==> config.mk <==
export PLATFORM = asap7
export DESIGN_NAME = osc_freq_meter
export DESIGN_NICKNAME = d
export VERILOG_FILES = /design/src/rtl/osc_freq_meter.sv
export SDC_FILE = /design/constraint.sdc
export NUM_CORES = 1
export LEC_CHECK = 0
export ABC_AREA = 0
export BUFFER_PORTS_ARGS = -buffer_cell BUFx2_ASAP7_75t_R
export CORE_ASPECT_RATIO = 0.75
export CORE_UTILIZATION = 39
export CORNER = TC
export CTS_CLUSTER_DIAMETER = 15
export CTS_CLUSTER_SIZE = 8
export DETAILED_ROUTE_END_ITERATION = 8
export PLACE_DENSITY = 0.58
export SETUP_SLACK_MARGIN = 40.0
export SYNTH_ARGS = -nofsm -noshare
export SYNTH_HDL_FRONTEND = slang
export SYNTH_SLANG_ARGS = --single-unit
==> constraint.sdc <==
# times in ps, capacitances in fF
create_clock -name clk -period 380 [get_ports clk]
set_clock_uncertainty 5 [all_clocks]
set_input_delay 38 -clock clk [delete_from_list [all_inputs] [get_ports clk]]
set_output_delay 38 -clock clk [all_outputs]
set_load 2 [all_outputs]
==> src/rtl/osc_freq_meter.sv <==
// Oscillator frequency meter: counts clk cycles between reference-pulse rising edges
// and hands each period to the host via valid/ack. Optional range check: OSC_FREQ_LIMIT_EN.
module osc_freq_meter #(
    parameter int unsigned CNT_W       = 32,
    parameter int unsigned SYNC_STAGES = 2,
    parameter logic [31:0] TIMEOUT     = 32'hFFFF_FFFF
`ifdef OSC_FREQ_LIMIT_EN
    ,
    parameter logic [CNT_W-1:0] FREQ_MIN = '0,
    parameter logic [CNT_W-1:0] FREQ_MAX = '0
`endif
) (
    input  logic             clk,
    input  logic             rst_n,
    input  logic             ref_in,
    input  logic             enable,
    output logic [CNT_W-1:0] freq_count,
    output logic             freq_valid,
    input  logic             freq_ack,
    output logic             overrun,
    output logic             saturated,
    output logic             ref_lost
`ifdef OSC_FREQ_LIMIT_EN
    ,
    output logic             freq_ok
`endif
);

    localparam int unsigned TMO_W = 32;

    typedef enum logic [1:0] {
        IDLE    = 2'd0,
        ARM     = 2'd1,
        MEASURE = 2'd2
    } state_t;

    state_t state;
    state_t state_next;

    logic [SYNC_STAGES-1:0] sync_q;
    logic                   ref_prev;
    logic                   ref_edge_c;

    logic [CNT_W-1:0] cnt;
    logic             cnt_max_c;
    logic [TMO_W-1:0] tmo_cnt;
    logic             tmo_hit_c;

    logic cnt_load_c;
    logic cnt_inc_c;
    logic capture_c;
    logic tmo_run_c;
    logic tmo_fire_c;
    logic load_c;

    // Reference synchronizer and rising-edge detect
    always_ff @(posedge clk or negedge rst_n) begin
        if (!rst_n) begin
            sync_q   <= '0;
            ref_prev <= 1'b0;
        end else begin
            sync_q   <= {sync_q[SYNC_STAGES-2:0], ref_in};
            ref_prev <= sync_q[SYNC_STAGES-1];
        end
    end

    assign ref_edge_c = sync_q[SYNC_STAGES-1] & ~ref_prev;
    assign cnt_max_c  = (cnt == {CNT_W{1'b1}});
    assign tmo_hit_c  = (tmo_cnt == (TIMEOUT - 32'd1));

    // FSM state register
    always_ff @(posedge clk or negedge rst_n) begin
        if (!rst_n) begin
            state <= IDLE;
        end else begin
            state <= state_next;
        end
    end

    // FSM next-state logic
    always_comb begin
        state_next = state;
        if (!enable) begin
            state_next = IDLE;
        end else begin
            case (state)
                IDLE:    state_next = ARM;
                ARM:     if (ref_edge_c) state_next = MEASURE;
                MEASURE: if (!ref_edge_c && tmo_hit_c) state_next = ARM;
                default: state_next = IDLE;
            endcase
        end
    end

    // FSM control outputs
    always_comb begin
        cnt_load_c = 1'b0;
        cnt_inc_c  = 1'b0;
        capture_c  = 1'b0;
        tmo_run_c  = 1'b0;
        tmo_fire_c = 1'b0;
        if (enable) begin
            case (state)
                ARM: begin
                    cnt_load_c = ref_edge_c;
                    tmo_run_c  = 1'b1;
                    tmo_fire_c = !ref_edge_c && tmo_hit_c;
                end
                MEASURE: begin
                    capture_c  = ref_edge_c;
                    cnt_load_c = ref_edge_c;
                    cnt_inc_c  = !ref_edge_c && !tmo_hit_c;
                    tmo_run_c  = 1'b1;
                    tmo_fire_c = !ref_edge_c && tmo_hit_c;
                end
                default: begin
                    cnt_load_c = 1'b0;
                end
            endcase
        end
    end

    // Period counter: restarts at 1 on each edge, clamps at all-ones, else held at 0
    always_ff @(posedge clk or negedge rst_n) begin
        if (!rst_n) begin
            cnt <= '0;
        end else if (cnt_load_c) begin
            cnt <= CNT_W'(1);
        end else if (cnt_inc_c) begin
            cnt <= cnt_max_c ? cnt : cnt + CNT_W'(1);
        end else begin
            cnt <= '0;
        end
    end

    // Edge-starvation timer
    always_ff @(posedge clk or negedge rst_n) begin
        if (!rst_n) begin
            tmo_cnt <= '0;
        end else if (tmo_run_c && !ref_edge_c && !tmo_fire_c) begin
            tmo_cnt <= tmo_cnt + TMO_W'(1);
        end else begin
            tmo_cnt <= '0;
        end
    end

    always_ff @(posedge clk or negedge rst_n) begin
        if (!rst_n) begin
            ref_lost <= 1'b0;
        end else if (ref_edge_c) begin
            ref_lost <= 1'b0;
        end else if (tmo_fire_c) begin
            ref_lost <= 1'b1;
        end
    end

    // A capture is accepted if the slot is free or being acknowledged this cycle
    assign load_c = capture_c && (!freq_valid || freq_ack);

    always_ff @(posedge clk or negedge rst_n) begin
        if (!rst_n) begin
            freq_count <= '0;
            freq_valid <= 1'b0;
            saturated  <= 1'b0;
        end else if (load_c) begin
            freq_count <= cnt;
            freq_valid <= 1'b1;
            saturated  <= cnt_max_c;
        end else if (freq_ack) begin
            freq_valid <= 1'b0;
        end
    end

    always_ff @(posedge clk or negedge rst_n) begin
        if (!rst_n) begin
            overrun <= 1'b0;
        end else if (freq_valid && freq_ack) begin
            overrun <= 1'b0;
        end else if (capture_c && freq_valid) begin
            overrun <= 1'b1;
        end
    end

`ifdef OSC_FREQ_LIMIT_EN
    logic in_range_c;
    assign in_range_c = (cnt >= FREQ_MIN) && (cnt <= FREQ_MAX);

    always_ff @(posedge clk or negedge rst_n) begin
        if (!rst_n) begin
            freq_ok <= 1'b0;
        end else if (load_c) begin
            freq_ok <= in_range_c;
        end
    end
`endif

endmodule

==> asap7_excerpts/config.mk <==
# Excerpt of asap7/config.mk
# A value set with ?= is a default, which the design's own settings replace.
export DONT_USE_CELLS          = *x1p*_ASAP7* *xp*_ASAP7*
export DONT_USE_CELLS          += SDF* ICG*
export PLACE_DENSITY ?= 0.60
export MIN_ROUTING_LAYER       ?= M2
export MIN_CLK_ROUTING_LAYER   ?= M4
export MAX_ROUTING_LAYER       ?= M7
==> asap7_excerpts/tech.lef <==
# Excerpt of asap7/lef/asap7_tech_1x_201209.lef
LAYER M2
  TYPE ROUTING ;
  DIRECTION HORIZONTAL ;
  WIDTH 0.018 ;
  PITCH 0.045 0.036 ;
END M2
LAYER M3
  TYPE ROUTING ;
  DIRECTION VERTICAL ;
  PITCH 0.036 ;
  WIDTH 0.018 ;
END M3
LAYER M4
  TYPE ROUTING ;
  DIRECTION HORIZONTAL ;
  PITCH 0.048 ;
  WIDTH 0.024 ;
END M4
LAYER M5
  TYPE ROUTING ;
  DIRECTION VERTICAL ;
  PITCH 0.048 ;
  WIDTH 0.024 ;
END M5
LAYER M6
  TYPE ROUTING ;
  DIRECTION HORIZONTAL ;
  PITCH 0.064 ;
  WIDTH 0.032 ;
END M6
LAYER M7
  TYPE ROUTING ;
  DIRECTION VERTICAL ;
  PITCH 0.064 ;
  WIDTH 0.032 ;
  TYPE ROUTING ;
  DIRECTION VERTICAL ;
END M7
# Excerpt of asap7/lef/asap7sc7p5t_28_R_1x_220121a.lef
SITE asap7sc7p5t
  CLASS CORE ;
  SIZE 0.054 BY 0.270 ;
END asap7sc7p5t
==> asap7_excerpts/setRC.tcl <==
# Excerpt of asap7/setRC.tcl
# Resistance in kohm and capacitance in fF, per um of wire. Final timing uses extracted values instead.
set_layer_rc -layer M2 -resistance 4.62311E-02 -capacitance 1.84542E-01
set_layer_rc -layer M3 -resistance 3.63251E-02 -capacitance 1.53955E-01
set_layer_rc -layer M4 -resistance 2.03083E-02 -capacitance 1.89434E-01
set_layer_rc -layer M5 -resistance 1.93005E-02 -capacitance 1.71593E-01
set_layer_rc -layer M6 -resistance 1.18619E-02 -capacitance 1.76146E-01
set_layer_rc -layer M7 -resistance 1.25311E-02 -capacitance 1.47030E-01
set_wire_rc -signal -resistance 3.23151E-02 -capacitance 1.73323E-01
set_wire_rc -clock -resistance 5.13971E-02 -capacitance 1.44549E-01
==> asap7_excerpts/cells.lib <==
/* Excerpt of the cell library that the flow read, with its values unchanged. It holds, for a
   selection of cell families, the type with the most instances after synthesis of run 1. It also
   covers part of the worst setup path after synthesis of run 1. Delay tables are given for some
   arcs of that path, cut to the rows and columns near its slews and loads. Where several tables fit
   an arc's edges, the slowest sets its delay; tables that set no delay on this path are left out.
   Units and nominal conditions, the same in each file, are given once. Other cells, attributes and
   tables are omitted. */
/* asap7/lib/NLDM/asap7sc7p5t_INVBUF_RVT_TT_nldm_220122.lib.gz */
library (asap7sc7p5t_INVBUF_RVT_TT_nldm_211120) {
  delay_model : table_lookup;
  capacitive_load_unit (1,ff);
  leakage_power_unit : "1pW";
  time_unit : "1ps";
  voltage_unit : "1V";
  nom_temperature : 25;
  nom_voltage : 0.7;
  operating_conditions (PVT_0P7V_25C) {
    process : 1;
    temperature : 25;
    voltage : 0.7;
  }
  lu_table_template (delay_template_7x7_x1) {
    variable_1 : input_net_transition;
    variable_2 : total_output_net_capacitance;
  }
  cell (BUFx2_ASAP7_75t_R) {
    area : 0.0729;
    pin (Y) {
      direction : output;
      function : "A";
      max_capacitance : 92.16;
      timing () {
        related_pin : "A";
        timing_sense : positive_unate;
        timing_type : combinational;
        cell_fall (delay_template_7x7_x1) {
          index_1 ("10, 20");
          index_2 ("2.88, 5.76, 11.52, 23.04");
          values ( \
            "23.2247, 28.4881, 38.1668, 57.0363", \
            "26.8191, 32.0155, 41.7962, 60.6564" \
          );
        }
      }
    }
    pin (A) {
      direction : input;
      capacitance : 0.534279;
    }
  }
  cell (BUFx3_ASAP7_75t_R) {
    area : 0.08748;
    pin (Y) {
      direction : output;
      function : "A";
      max_capacitance : 92.16;
      timing () {
        related_pin : "A";
        timing_sense : positive_unate;
        timing_type : combinational;
        cell_fall (delay_template_7x7_x1) {
          index_1 ("10, 20");
          index_2 ("5.76, 11.52");
          values ( \
            "24.3236, 30.9962", \
            "27.9728, 34.4761" \
          );
        }
      }
    }
    pin (A) {
      direction : input;
      capacitance : 0.62959;
    }
  }
  cell (INVx1_ASAP7_75t_R) {
    area : 0.04374;
    leakage_power () {
      value : 51.1588;
    }
    pin (Y) {
      direction : output;
      function : "!A";
      max_capacitance : 46.08;
    }
    pin (A) {
      direction : input;
      capacitance : 0.619928;
    }
  }
}
/* asap7/lib/NLDM/asap7sc7p5t_OA_RVT_TT_nldm_211120.lib.gz */
library (asap7sc7p5t_OA_RVT_TT_nldm_211120) {
  cell (OA21x2_ASAP7_75t_R) {
    area : 0.10206;
    leakage_power () {
      value : 177.822;
    }
    pin (Y) {
      direction : output;
      function : "(A1 * B) + (A2 * B)";
      max_capacitance : 92.16;
    }
    pin (A1) {
      direction : input;
      capacitance : 0.554684;
    }
    pin (A2) {
      direction : input;
      capacitance : 0.584891;
    }
    pin (B) {
      direction : input;
      capacitance : 0.572654;
    }
  }
}
/* asap7/lib/NLDM/asap7sc7p5t_SEQ_RVT_TT_nldm_220123.lib */
library (asap7sc7p5t_SEQ_RVT_TT_nldm_220123) {
  lu_table_template (delay_template_7x7) {
    variable_1 : input_net_transition;
    variable_2 : total_output_net_capacitance;
  }
  cell (DFFASRHQNx1_ASAP7_75t_R) {
    area : 0.37908;
    leakage_power () {
      value : 288.555;
    }
    pin (QN) {
      direction : output;
      function : "IQN";
      max_capacitance : 46.08;
      timing () {
        related_pin : "CLK";
        timing_sense : non_unate;
        timing_type : rising_edge;
        cell_fall (delay_template_7x7) {
          index_1 ("5, 10, 20");
          index_2 ("2.88, 5.76, 11.52");
          values ( \
            "67.2161, 80.6453, 102.26", \
            "68.9454, 82.3745, 103.994", \
            "72.3062, 85.7377, 107.359" \
          );
        }
      }
    }
    pin (CLK) {
      direction : input;
      capacitance : 0.462899;
    }
    pin (D) {
      direction : input;
      capacitance : 0.561679;
    }
    pin (RESETN) {
      direction : input;
      capacitance : 0.73979;
    }
    pin (SETN) {
      direction : input;
      capacitance : 1.07945;
    }
    ff (IQN,IQNN) {
      clear : "!SETN";
      clocked_on : "CLK";
      next_state : "!D";
      preset : "!RESETN";
    }
  }
}
/* asap7/lib/NLDM/asap7sc7p5t_SIMPLE_RVT_TT_nldm_211120.lib.gz */
library (asap7sc7p5t_SIMPLE_RVT_TT_nldm_211120) {
  lu_table_template (delay_template_7x7_x1) {
    variable_1 : input_net_transition;
    variable_2 : total_output_net_capacitance;
  }
  cell (AND2x2_ASAP7_75t_R) {
    area : 0.08748;
    pin (Y) {
      direction : output;
      function : "(A * B)";
      max_capacitance : 92.16;
      timing () {
        related_pin : "B";
        timing_sense : positive_unate;
        timing_type : combinational;
        cell_rise (delay_template_7x7_x1) {
          index_1 ("5, 10");
          index_2 ("1.44, 2.88");
          values ( \
            "19.3874, 22.9997", \
            "21.042, 24.6474" \
          );
        }
      }
    }
    pin (A) {
      direction : input;
      capacitance : 0.483326;
    }
    pin (B) {
      direction : input;
      capacitance : 0.526322;
    }
  }
  cell (NAND2x1_ASAP7_75t_R) {
    area : 0.08748;
    leakage_power () {
      value : 91.2355;
    }
    pin (Y) {
      direction : output;
      function : "(!A) + (!B)";
      max_capacitance : 46.08;
    }
    pin (A) {
      direction : input;
      capacitance : 0.990183;
    }
    pin (B) {
      direction : input;
      capacitance : 0.990331;
    }
  }
  cell (OR3x1_ASAP7_75t_R) {
    area : 0.08748;
    leakage_power () {
      value : 98.7865;
    }
    pin (Y) {
      direction : output;
      function : "(A) + (B) + (C)";
      max_capacitance : 46.08;
      timing () {
        related_pin : "C";
        timing_sense : positive_unate;
        timing_type : combinational;
        cell_fall (delay_template_7x7_x1) {
          index_1 ("5, 10, 20, 40");
          index_2 ("0.72, 1.44");
          values ( \
            "27.9606, 31.5357", \
            "29.074, 32.6708", \
            "31.1625, 34.7543", \
            "34.8504, 38.4776" \
          );
        }
      }
    }
    pin (A) {
      direction : input;
      capacitance : 0.591509;
    }
    pin (B) {
      direction : input;
      capacitance : 0.553062;
    }
    pin (C) {
      direction : input;
      capacitance : 0.553348;
    }
  }
  cell (XOR2x2_ASAP7_75t_R) {
    area : 0.16038;
    pin (Y) {
      direction : output;
      function : "(A * !B) + (!A * B)";
      max_capacitance : 92.16;
      timing () {
        related_pin : "B";
        timing_sense : negative_unate;
        timing_type : combinational;
        when : "A";
        cell_rise (delay_template_7x7_x1) {
          index_1 ("5, 10, 20, 40");
          index_2 ("1.44, 2.88");
          values ( \
            "32.5345, 36.3248", \
            "34.2749, 38.0655", \
            "37.7394, 41.5295", \
            "43.6157, 47.4716" \
          );
        }
      }
    }
    pin (A) {
      direction : input;
      capacitance : 0.920837;
    }
    pin (B) {
      direction : input;
      capacitance : 0.972031;
    }
  }
}
# Word level (Yosys, flattened, before mapping)
# Cells that the tools add are included.
[op_classes] n_div=0 shift=0 multipliers=0 add_sub_neg=2 mux=24 n_eq_ne=7 n_reduce_logical=18 n_lt_le_gt_ge=0 n_bitwise=2
[op_table] cell="$mux 32" n=4
[op_table] cell="$add 32x1->32 const B" n=2
[op_table] cell="$eq 32x32->1 const B" n=2
[op_table] cell="$mux 1" n=16
[op_table] cell="$ne 3x3->1 const B" n=3
[op_table] cell="$logic_and 1x1->1" n=7
[op_table] cell="$mux 2" n=3
[op_table] cell="$pmux 2 s3" n=1
[op_table] cell="$reduce_bool 2->1" n=3
[op_table] cell="$logic_not 1->1" n=4
[op_table] cell="$eq 2x1->1 const B" n=1
[op_table] cell="$eq 2x2->1 const B" n=1
[op_table] cell="$logic_not 2->1" n=1
[op_table] cell="$reduce_and 2->1" n=1
[op_table] cell="$reduce_or 2->1" n=1
[op_table] cell="$and 1x1->1" n=1
[op_table] cell="$logic_or 1x1->1" n=1
[op_table] cell="$not 1->1" n=1
[word_totals] memories=0 mem_bits_rw=0 word_cells=63 output_inout_bits=36 latch_bits=0 inputBits=5 romBits=0 ff_bits=105

# Longest topological paths before layout
# Gate-level depths: netlist of run 1.
[logic_depth] ltp_word=9 ltp_mapped=8 depth_no_buf=5

# Least setup slack after synthesis of run 1
# No wires, ideal clock.
[synth_timing] path_type="reg-to-reg" from="register tmo_cnt[0]" to="register tmo_cnt[24]" slack_ps=44.1 period_less_slack_ps=335.9 t_arrival_ps=312.1 stages_incl_launch_ff=9 required_time_ps=356.2 setup_time_ps=18.8 n_path_buf=3 path_cell_list="DFFASRHQNx1 -> OR4x1 -> BUFx2 -> OR3x1 -> BUFx3 -> OR3x1 -> BUFx3 -> XOR2x2 -> AND2x2"
[synth_between] elab_chain_cells=7 word_cells_on_any_way=8 classes_between="1 x add/sub; 1 x eq/ne; 3 x mux; 3 x reduce/logical"
[synth_rtl] element="from (decl)" line="46" text="logic [TMO_W-1:0] tmo_cnt;"
[synth_rtl] element="from (signal assigned)" line="141" text="tmo_cnt <= tmo_cnt + TMO_W'(1);"
[synth_rtl] element="parallel branches: the longest is 6 deep, another holds $add 32x1->32"
[synth_rtl] element="$mux 32 (*)" line="140" text="end else if (tmo_run_c && !ref_edge_c && !tmo_fire_c) begin"
# Every way passes the cells marked *.
# A chain may end at the register's enable or synchronous reset.

# Final worst setup path of run 1
[layout_timing] from="register tmo_cnt[6]" to="register tmo_cnt[27]"
# Same word-level chain as after synthesis.

# Cells and area after synthesis of run 1, for the excerpt's cell types
[synth_cells_by_type] cell="DFFASRHQNx1" n=105 total_area_um2=39.803
[synth_cells_by_type] cell="NAND2x1" n=50 total_area_um2=4.374
[synth_cells_by_type] cell="INVx1" n=50 total_area_um2=2.187
[synth_cells_by_type] cell="OA21x2" n=37 total_area_um2=3.776
[synth_cells_by_type] cell="OR3x1" n=32 total_area_um2=2.799
[synth_cells_by_type] cell="AND2x2" n=14 total_area_um2=1.225
[synth_cells_by_type] cell="BUFx2" n=13 total_area_um2=0.948
[synth_cells_by_type] cell="XOR2x2" n=9 total_area_um2=1.443
[synth_cells_by_type] cell="BUFx3" n=4 total_area_um2=0.350
[synth_cells_by_type] cell="other types (25)" n=172 total_area_um2=18.867
[synth_cells_by_type] cell="all cells" n=486 total_area_um2=75.772

# Worst setup path after synthesis of run 1, arc by arc
# No wires, ideal clock.
[synth_launch] path_type="reg-to-reg" launch_clk_at_ps=0.0
[synth_path_arcs] cell="DFFASRHQNx1" pins="CLK to QN" edge_in_out="rise to fall" input_slew_ps=0.0 fanout=6 output_load_fF=4.13 cell_delay_ps=71.3
[synth_path_arcs] cell="OR4x1" pins="D to Y" edge_in_out="fall to fall" input_slew_ps=46.1 fanout=1 output_load_fF=0.53 cell_delay_ps=42.7
[synth_path_arcs] cell="BUFx2" pins="A to Y" edge_in_out="fall to fall" input_slew_ps=13.0 fanout=10 output_load_fF=6.27 cell_delay_ps=30.4
[synth_path_arcs] cell="OR3x1" pins="C to Y" edge_in_out="fall to fall" input_slew_ps=25.3 fanout=1 output_load_fF=0.63 cell_delay_ps=31.7
[synth_path_arcs] cell="BUFx3" pins="A to Y" edge_in_out="fall to fall" input_slew_ps=11.5 fanout=10 output_load_fF=6.31 cell_delay_ps=25.5
[synth_path_arcs] cell="OR3x1" pins="C to Y" edge_in_out="fall to fall" input_slew_ps=18.7 fanout=1 output_load_fF=0.63 cell_delay_ps=30.4
[synth_path_arcs] cell="BUFx3" pins="A to Y" edge_in_out="fall to fall" input_slew_ps=11.6 fanout=9 output_load_fF=6.87 cell_delay_ps=26.2
[synth_path_arcs] cell="XOR2x2" pins="B to Y" edge_in_out="fall to rise" input_slew_ps=19.9 fanout=1 output_load_fF=0.53 cell_delay_ps=35.3
[synth_path_arcs] cell="AND2x2" pins="B to Y" edge_in_out="rise to rise" input_slew_ps=9.4 fanout=1 output_load_fF=0.56 cell_delay_ps=18.7
[synth_capture] t_arrival_ps=312.1 required_time_ps=356.2 slack_ps=44.1

==> impl_metrics.json, run 1 <==
{
  "r2r_start": "tmo_cnt[6]",
  "clock_path_buffers": 2,
  "post_drt_wl_per_cell_um": 1.81,
  "crit_family": "simple AND/OR/NAND/NOR gates",
  "pwr-share-clk": 0.352,
  "power.leakage_nw": 66.6,
  "dp_cells": 723,
  "seq_area_frac_synth": 0.525,
  "dpl.hpwl_um": 968,
  "synth_area_um2": 75.8,
  "syn_inst": 486,
  "yosys_warnings": 1,
  "drv_cap": 0,
  "rsz0062_at_grt": "true",
  "vias_per_cell": 6.68,
  "postSynthAreaPerCell_um2": 0.156,
  "worstSkewPairLatency_ps": 69,
  "place_congestion": 0.543,
  "firstDrtPassIters": 4,
  "fin_nets": 673,
  "grt_start_max_net_pins": 46,
  "pre_cts_ws_ps": 34.3,
  "p_sw_w": 0.000176,
  "cpPeakStageDelay_ps": 73,
  "switching_share": 0.336,
  "utilization": 0.473,
  "hold_class": "in2reg",
  "period_needed_ps": 340,
  "min-delay-start": "freq_ack",
  "postRouteAntennaNets": 0,
  "vias": 5087,
  "postSynth.asyncResetShare": 1.00,
  "drive_gt1_frac": 0.330,
  "die_x_um": 18.1,
  "seq_power_share": 0.453,
  "drt_iter0_markers": 75,
  "arrival_ps": 398,
  "yosys_most_used_dff": "DFFASRHQNx1",
  "cts_buffers": 9,
  "path_common_cell": "OR4x2",
  "maxSlewHeadroom": 0.655,
  "worstSetupPathType": "reg2reg",
  "htree_levels": 3,
  "grt_pass1_vias": 4659,
  "clk_pin_slew_ps": 30,
  "crit_path_start_kind": "flip-flop",
  "cts.sinks": 105,
  "crit_slowest_cell": "DFFASRHQNx1",
  "cellPowerDensity_nw_per_um2": 5790,
  "final.setup.worst_slack_ps": 40.5,
  "period_share": 0.893,
  "end_kind": "flip-flop",
  "rows": 44,
  "cts_tree": "done",
  "startpoint": "tmo_cnt[6]",
  "grt_pass1_wl_um": 2280,
  "synth.distinct_cells": 34,
  "drc": 0,
  "portBuffers": 40,
  "die_h_um": 14.1,
  "holdWs_ps": 4.90,
  "core_area_um2": 191,
  "area_growth_pct": 19.0,
  "max_freq_mhz": 2950,
  "setup_tns_ps": 0,
  "most-common-layout-cells": "DFFASRHQNx1 (105), TIEHIx1 (105), INVx1 (50), NAND2x1 (50), BUFx2 (50)",
  "tightestPinTransition_ps": 110,
  "grt_usage": 0.0690,
  "hold_violations": 0,
  "synth_seq_cells": 105,
  "ir_worst_vdd_mv": 2.58,
  "combPwrFrac": 0.195,
  "p_int_w": 0.000347,
  "maxSlewViolCount": 0,
  "wl_um": 1380,
  "boundaryPins": 41,
  "antenna_cells": 0,
  "instances_no_fill": 761,
  "setup_viol": 0,
  "start_util": 0.398,
  "status": "completed",
  "crit_buf_inv": 0,
  "crit_required_ps": 438,
  "critPathMaxFanout": 25,
  "grt-ovfl-total": 0,
  "root_buffer": "BUFx4",
  "crit_chain": "OR4x2, OR3x1, OR4x2, AND3x4, OA211x2",
  "design.die.area_um2": 255
}
[synth_stat cells, drive strengths merged, types with 5 or more instances]
master	count	area (um2)
OA21	37	3.78
OR3	32	2.80
OR4	33	3.47
INV	50	2.19
AO21	6	0.525
DFFASRHQN	105	39.8
NOR2	8	0.700
AND2	14	1.22
AND3	30	2.67
NOR3	5	0.802
BUF	24	2.29
XOR2	9	1.44
OAI21	28	3.27
NAND2	50	4.37
OA211	22	2.57
OR2	16	1.46
[path summary, 6_finish.rpt]
| check | to | slack (ps) | cells after the start |
|---|---|---|---|
| worst max-delay path | tmo_cnt[27] | 40 | 5 |
| max in group asynchronous | tmo_cnt[2] | 265 | 5 |
| worst min register to register | sync_q[1] | 40 | 1 |
| worst max register to register | tmo_cnt[27] | 40 | 5 |
| worst min-delay path | overrun | 5 | 4 |
| min in group asynchronous | ref_lost | 12 | 4 |
[power groups by stage]
stage / Clock [W] / Sequential [W] / Combinational (W)
6_report: 0.000184 / 0.000237 / 0.000102
3_5_place_dp: 0 / 0.000244 / 0.000100
3_3_place_gp: 0 / 0.000244 / 0.0000998
5_1_grt: 0.000196 / 0.000238 / 0.000109
4_1_cts: 0.000188 / 0.000237 / 0.000103
2_1_floorplan: 0 / 0.000244 / 0.0000634
[kinds of logic (layout without fill, tap and decap cells)]
group	Yosys count	after routing	share of synthesized area
buffers and inverters	74	157	0.0591
AO/OA/AOI/OAI	102	102	0.153
XOR/XNOR	10	10	0.0212
other	1	105	0.000577
flip-flops	105	105	0.525
AND/OR/NAND/NOR	194	194	0.241
[final cells by class]
type / count / area (um2)
Fill cell: 1007 / 100
Sequential cell: 105 / 39.8
Multi-Input combinational cell: 306 / 31.7
Timing Repair Buffer: 91 / 7.41
Tie cell: 105 / 4.59
Tap cell: 88 / 2.57
Inverter: 50 / 2.19
Clock buffer: 11 / 1.33
Clock inverter: 5 / 0.627
[registers in the layout, summed over array words and instances (netlist names)]
signal	flops
tmo_cnt	32
freq_count	32
state	2
saturated	1
overrun	1
ref_lost	1
ref_prev	1
sync_q	2
freq_valid	1
cnt	32
[worst min-delay path: stages]
cell	delay [ps]
BUFx2	13
BUFx2	18
BUFx2	18
AOI22x1	9
[per-layer routing]
metal  vias to the layer above  routed length [um]  track usage
M1                        1925                   -            -
M2                        2923                 617        0.175
M3                         205                 633        0.123
M4                          34                  95       0.0244
M5                           0                  32       0.0179
M6                           0                   0            0
M7                           -                   0            0
[repair_timing]
action | 4_1_cts | 5_1_grt
endpoints found under the hold margin | 46 | 0
hold buffers | 11 | 0
cloned | 0 | 0
resized for setup | 4 | 1
endpoints found under the setup margin | 33 | 32
setup buffers | 1 | 10
[metrics by stage]
stage / area [um2] / power (W)
global placement: 86.2 / 0.000344
global route: 90.2 / 0.000543
CTS: 89.3 / 0.000529
floorplan: 80.3 / 0.000307
finish: 90.2 / 0.000522
detailed placement: 86.2 / 0.000344
Power figures use the tool's default switching activity.
==> run 2, diff against run 1 <==
--- a/config.mk
+++ b/config.mk
@@ -13,7 +13,7 @@
 export CTS_CLUSTER_DIAMETER = 15
 export CTS_CLUSTER_SIZE = 8
 export DETAILED_ROUTE_END_ITERATION = 8
-export PLACE_DENSITY = 0.58
+export PLACE_DENSITY_LB_ADDON = 0.25
 export SETUP_SLACK_MARGIN = 40.0
 export SYNTH_ARGS = -nofsm -noshare
 export SYNTH_HDL_FRONTEND = slang
==> run 2 against run 1 <==
Effect of this change: worst hold slack lost 0.64 ps; utilization shrank 0.69 points; total power grew 1.6%; register-to-register slack gained 2 ps; final cell count shrank 1.6%; via count shrank 0.81%; first-iteration DRC count grew 87%; critical endpoint is now cnt[15]; largest power group unchanged.
==> impl_metrics.json, run 2 (synthesized netlist as in run 1, its figures left out) <==
{
  "grt_usage": 0.0681,
  "pre_cts_ws_ps": 47.5,
  "path_common_cell": "OR4x2",
  "rsz0062_at_grt": "true",
  "critPathMaxFanout": 26,
  "antenna_cells": 0,
  "post_drt_wl_per_cell_um": 1.84,
  "core_area_um2": 191,
  "dpl.hpwl_um": 936,
  "status": "completed",
  "htree_levels": 3,
  "worstSkewPairLatency_ps": 69,
  "fin_nets": 661,
  "arrival_ps": 396,
  "r2r_setup_slack_ps": 42,
  "clock_path_buffers": 2,
  "grt_start_max_net_pins": 66,
  "clk_pin_slew_ps": 32,
  "tightestPinTransition_ps": 127,
  "place_congestion": 0.561,
  "cts_buffers": 9,
  "cts_tree": "done",
  "r2r_start": "tmo_cnt[5]",
  "period_needed_ps": 338,
  "die_h_um": 14.1,
  "cpPeakStageDelay_ps": 76,
  "power.leakage_nw": 64.2,
  "max_freq_mhz": 2960,
  "setup_tns_ps": 0,
  "crit_slowest_cell": "DFFASRHQNx1",
  "startpoint": "tmo_cnt[5]",
  "reg_top3": "cnt (32), freq_count (32), tmo_cnt (32)",
  "crit_chain": "OR4x2, OR3x1, OR4x2, AND3x2, OA211x2",
  "vias_per_cell": 6.74,
  "hold_violations": 0,
  "portBuffers": 40,
  "drv_cap": 0,
  "grt_pass1_wl_um": 2250,
  "root_buffer": "BUFx4",
  "crit_path_start_kind": "flip-flop",
  "worstSetupPathType": "reg2reg",
  "wl_um": 1380,
  "hold_class": "in2reg",
  "maxSlewViolCount": 0,
  "period_share": 0.889,
  "final.setup.worst_slack_ps": 42.4,
  "rr_worst_depth": 5,
  "end_kind": "flip-flop",
  "firstDrtPassIters": 3,
  "reg2reg_to": "cnt[15]",
  "most-common-layout-cells": "DFFASRHQNx1 (105), TIEHIx1 (105), INVx1 (50), NAND2x1 (50), BUFx2 (50)",
  "ir_worst_vdd_mv": 2.31,
  "maxSlewHeadroom": 0.603,
  "postRouteAntennaNets": 0,
  "drc": 0,
  "crit_required_ps": 439,
  "setup_viol": 0,
  "grt_pass1_vias": 4640,
  "cts.sinks": 105,
  "boundaryPins": 41,
  "drt_iter0_markers": 140,
  "rows": 44,
  "grt-ovfl-total": 0,
  "cellPowerDensity_nw_per_um2": 5970,
  "vias": 5046,
  "drive_gt1_frac": 0.315,
  "die_x_um": 18.1,
  "start_util": 0.398,
  "critPathCapture": "cnt[15]",
  "area_growth_pct": 17.3,
  "design.die.area_um2": 255,
  "utilization": 0.467
}
==> run 2: cell types whose count changed in the layout (fill, tap and decap cells not counted), moves of 2 or more <==
cell and delta:
BUFx3 -12, INVx3 -3, AND3x2 +2, AND3x4 -2
==> run 2: critical path, delay by kind of cell (launching register included) <==
kind / cells / cell delay, ps
AND/OR/NAND/NOR: 4 / 190
flip-flops: 1 / 76
AO/OA/AOI/OAI: 1 / 57
==> run 2: worst min path at each step <==
stage	start	end	slack (ps)	cells after the start
after global placement	ref_in	sync_q[0]	39	1
final	freq_ack	overrun	4	4
after floorplan	rst_n	cnt[0]	12	0
after global routing	freq_ack	overrun	0.8	4
after detailed placement	ref_in	sync_q[0]	39	1
after CTS	freq_ack	overrun	1	4
==> run 2: per-layer routing <==
metal	track usage	routed length, um	up-vias
M7	0	0	-
M6	0	0	0
M5	0.0192	33	0
M4	0.0196	108	34
M3	0.122	642	226
M2	0.176	596	2885
M1	-	-	1901
==> run 2: layout make-up <==
class	count	area [um2]
multi-input cells	306	31.5
tie cells	105	4.59
clock inverters	5	0.539
clock buffers	11	1.33
fillers	1001	102
flip-flops and latches	105	39.8
well taps	88	2.57
inverters	50	2.19
repair buffers	79	6.42
==> run 2: timing repair <==
action	4_1_cts	5_1_grt
setup buffers	0	4
hold buffers	11	0
endpoints found under the hold margin	49	0
gates resized for setup	0	1
setup endpoints to repair	0	29
==> run 2: stage by stage <==
stage	cell area [um2]	std cells	hold slack (ps)	total power, W
after floorplan	80.3	590	11.8	0.000307
after global placement	85.9	718	38.6	0.000343
after detailed placement	85.9	718	38.6	0.000344
after CTS	88.5	745	1.26	0.000535
after global routing	88.9	749	0.800	0.000550
final	88.9	749	4.26	0.000531
==> run 2: where the power goes <==
group / internal [W] / switching [W] / leakage (nW)
Sequential: 0.000229 / 0.00000712 / 15.4
Combinational: 0.0000457 / 0.0000559 / 46.3
Clock: 0.0000737 / 0.000119 / 2.38
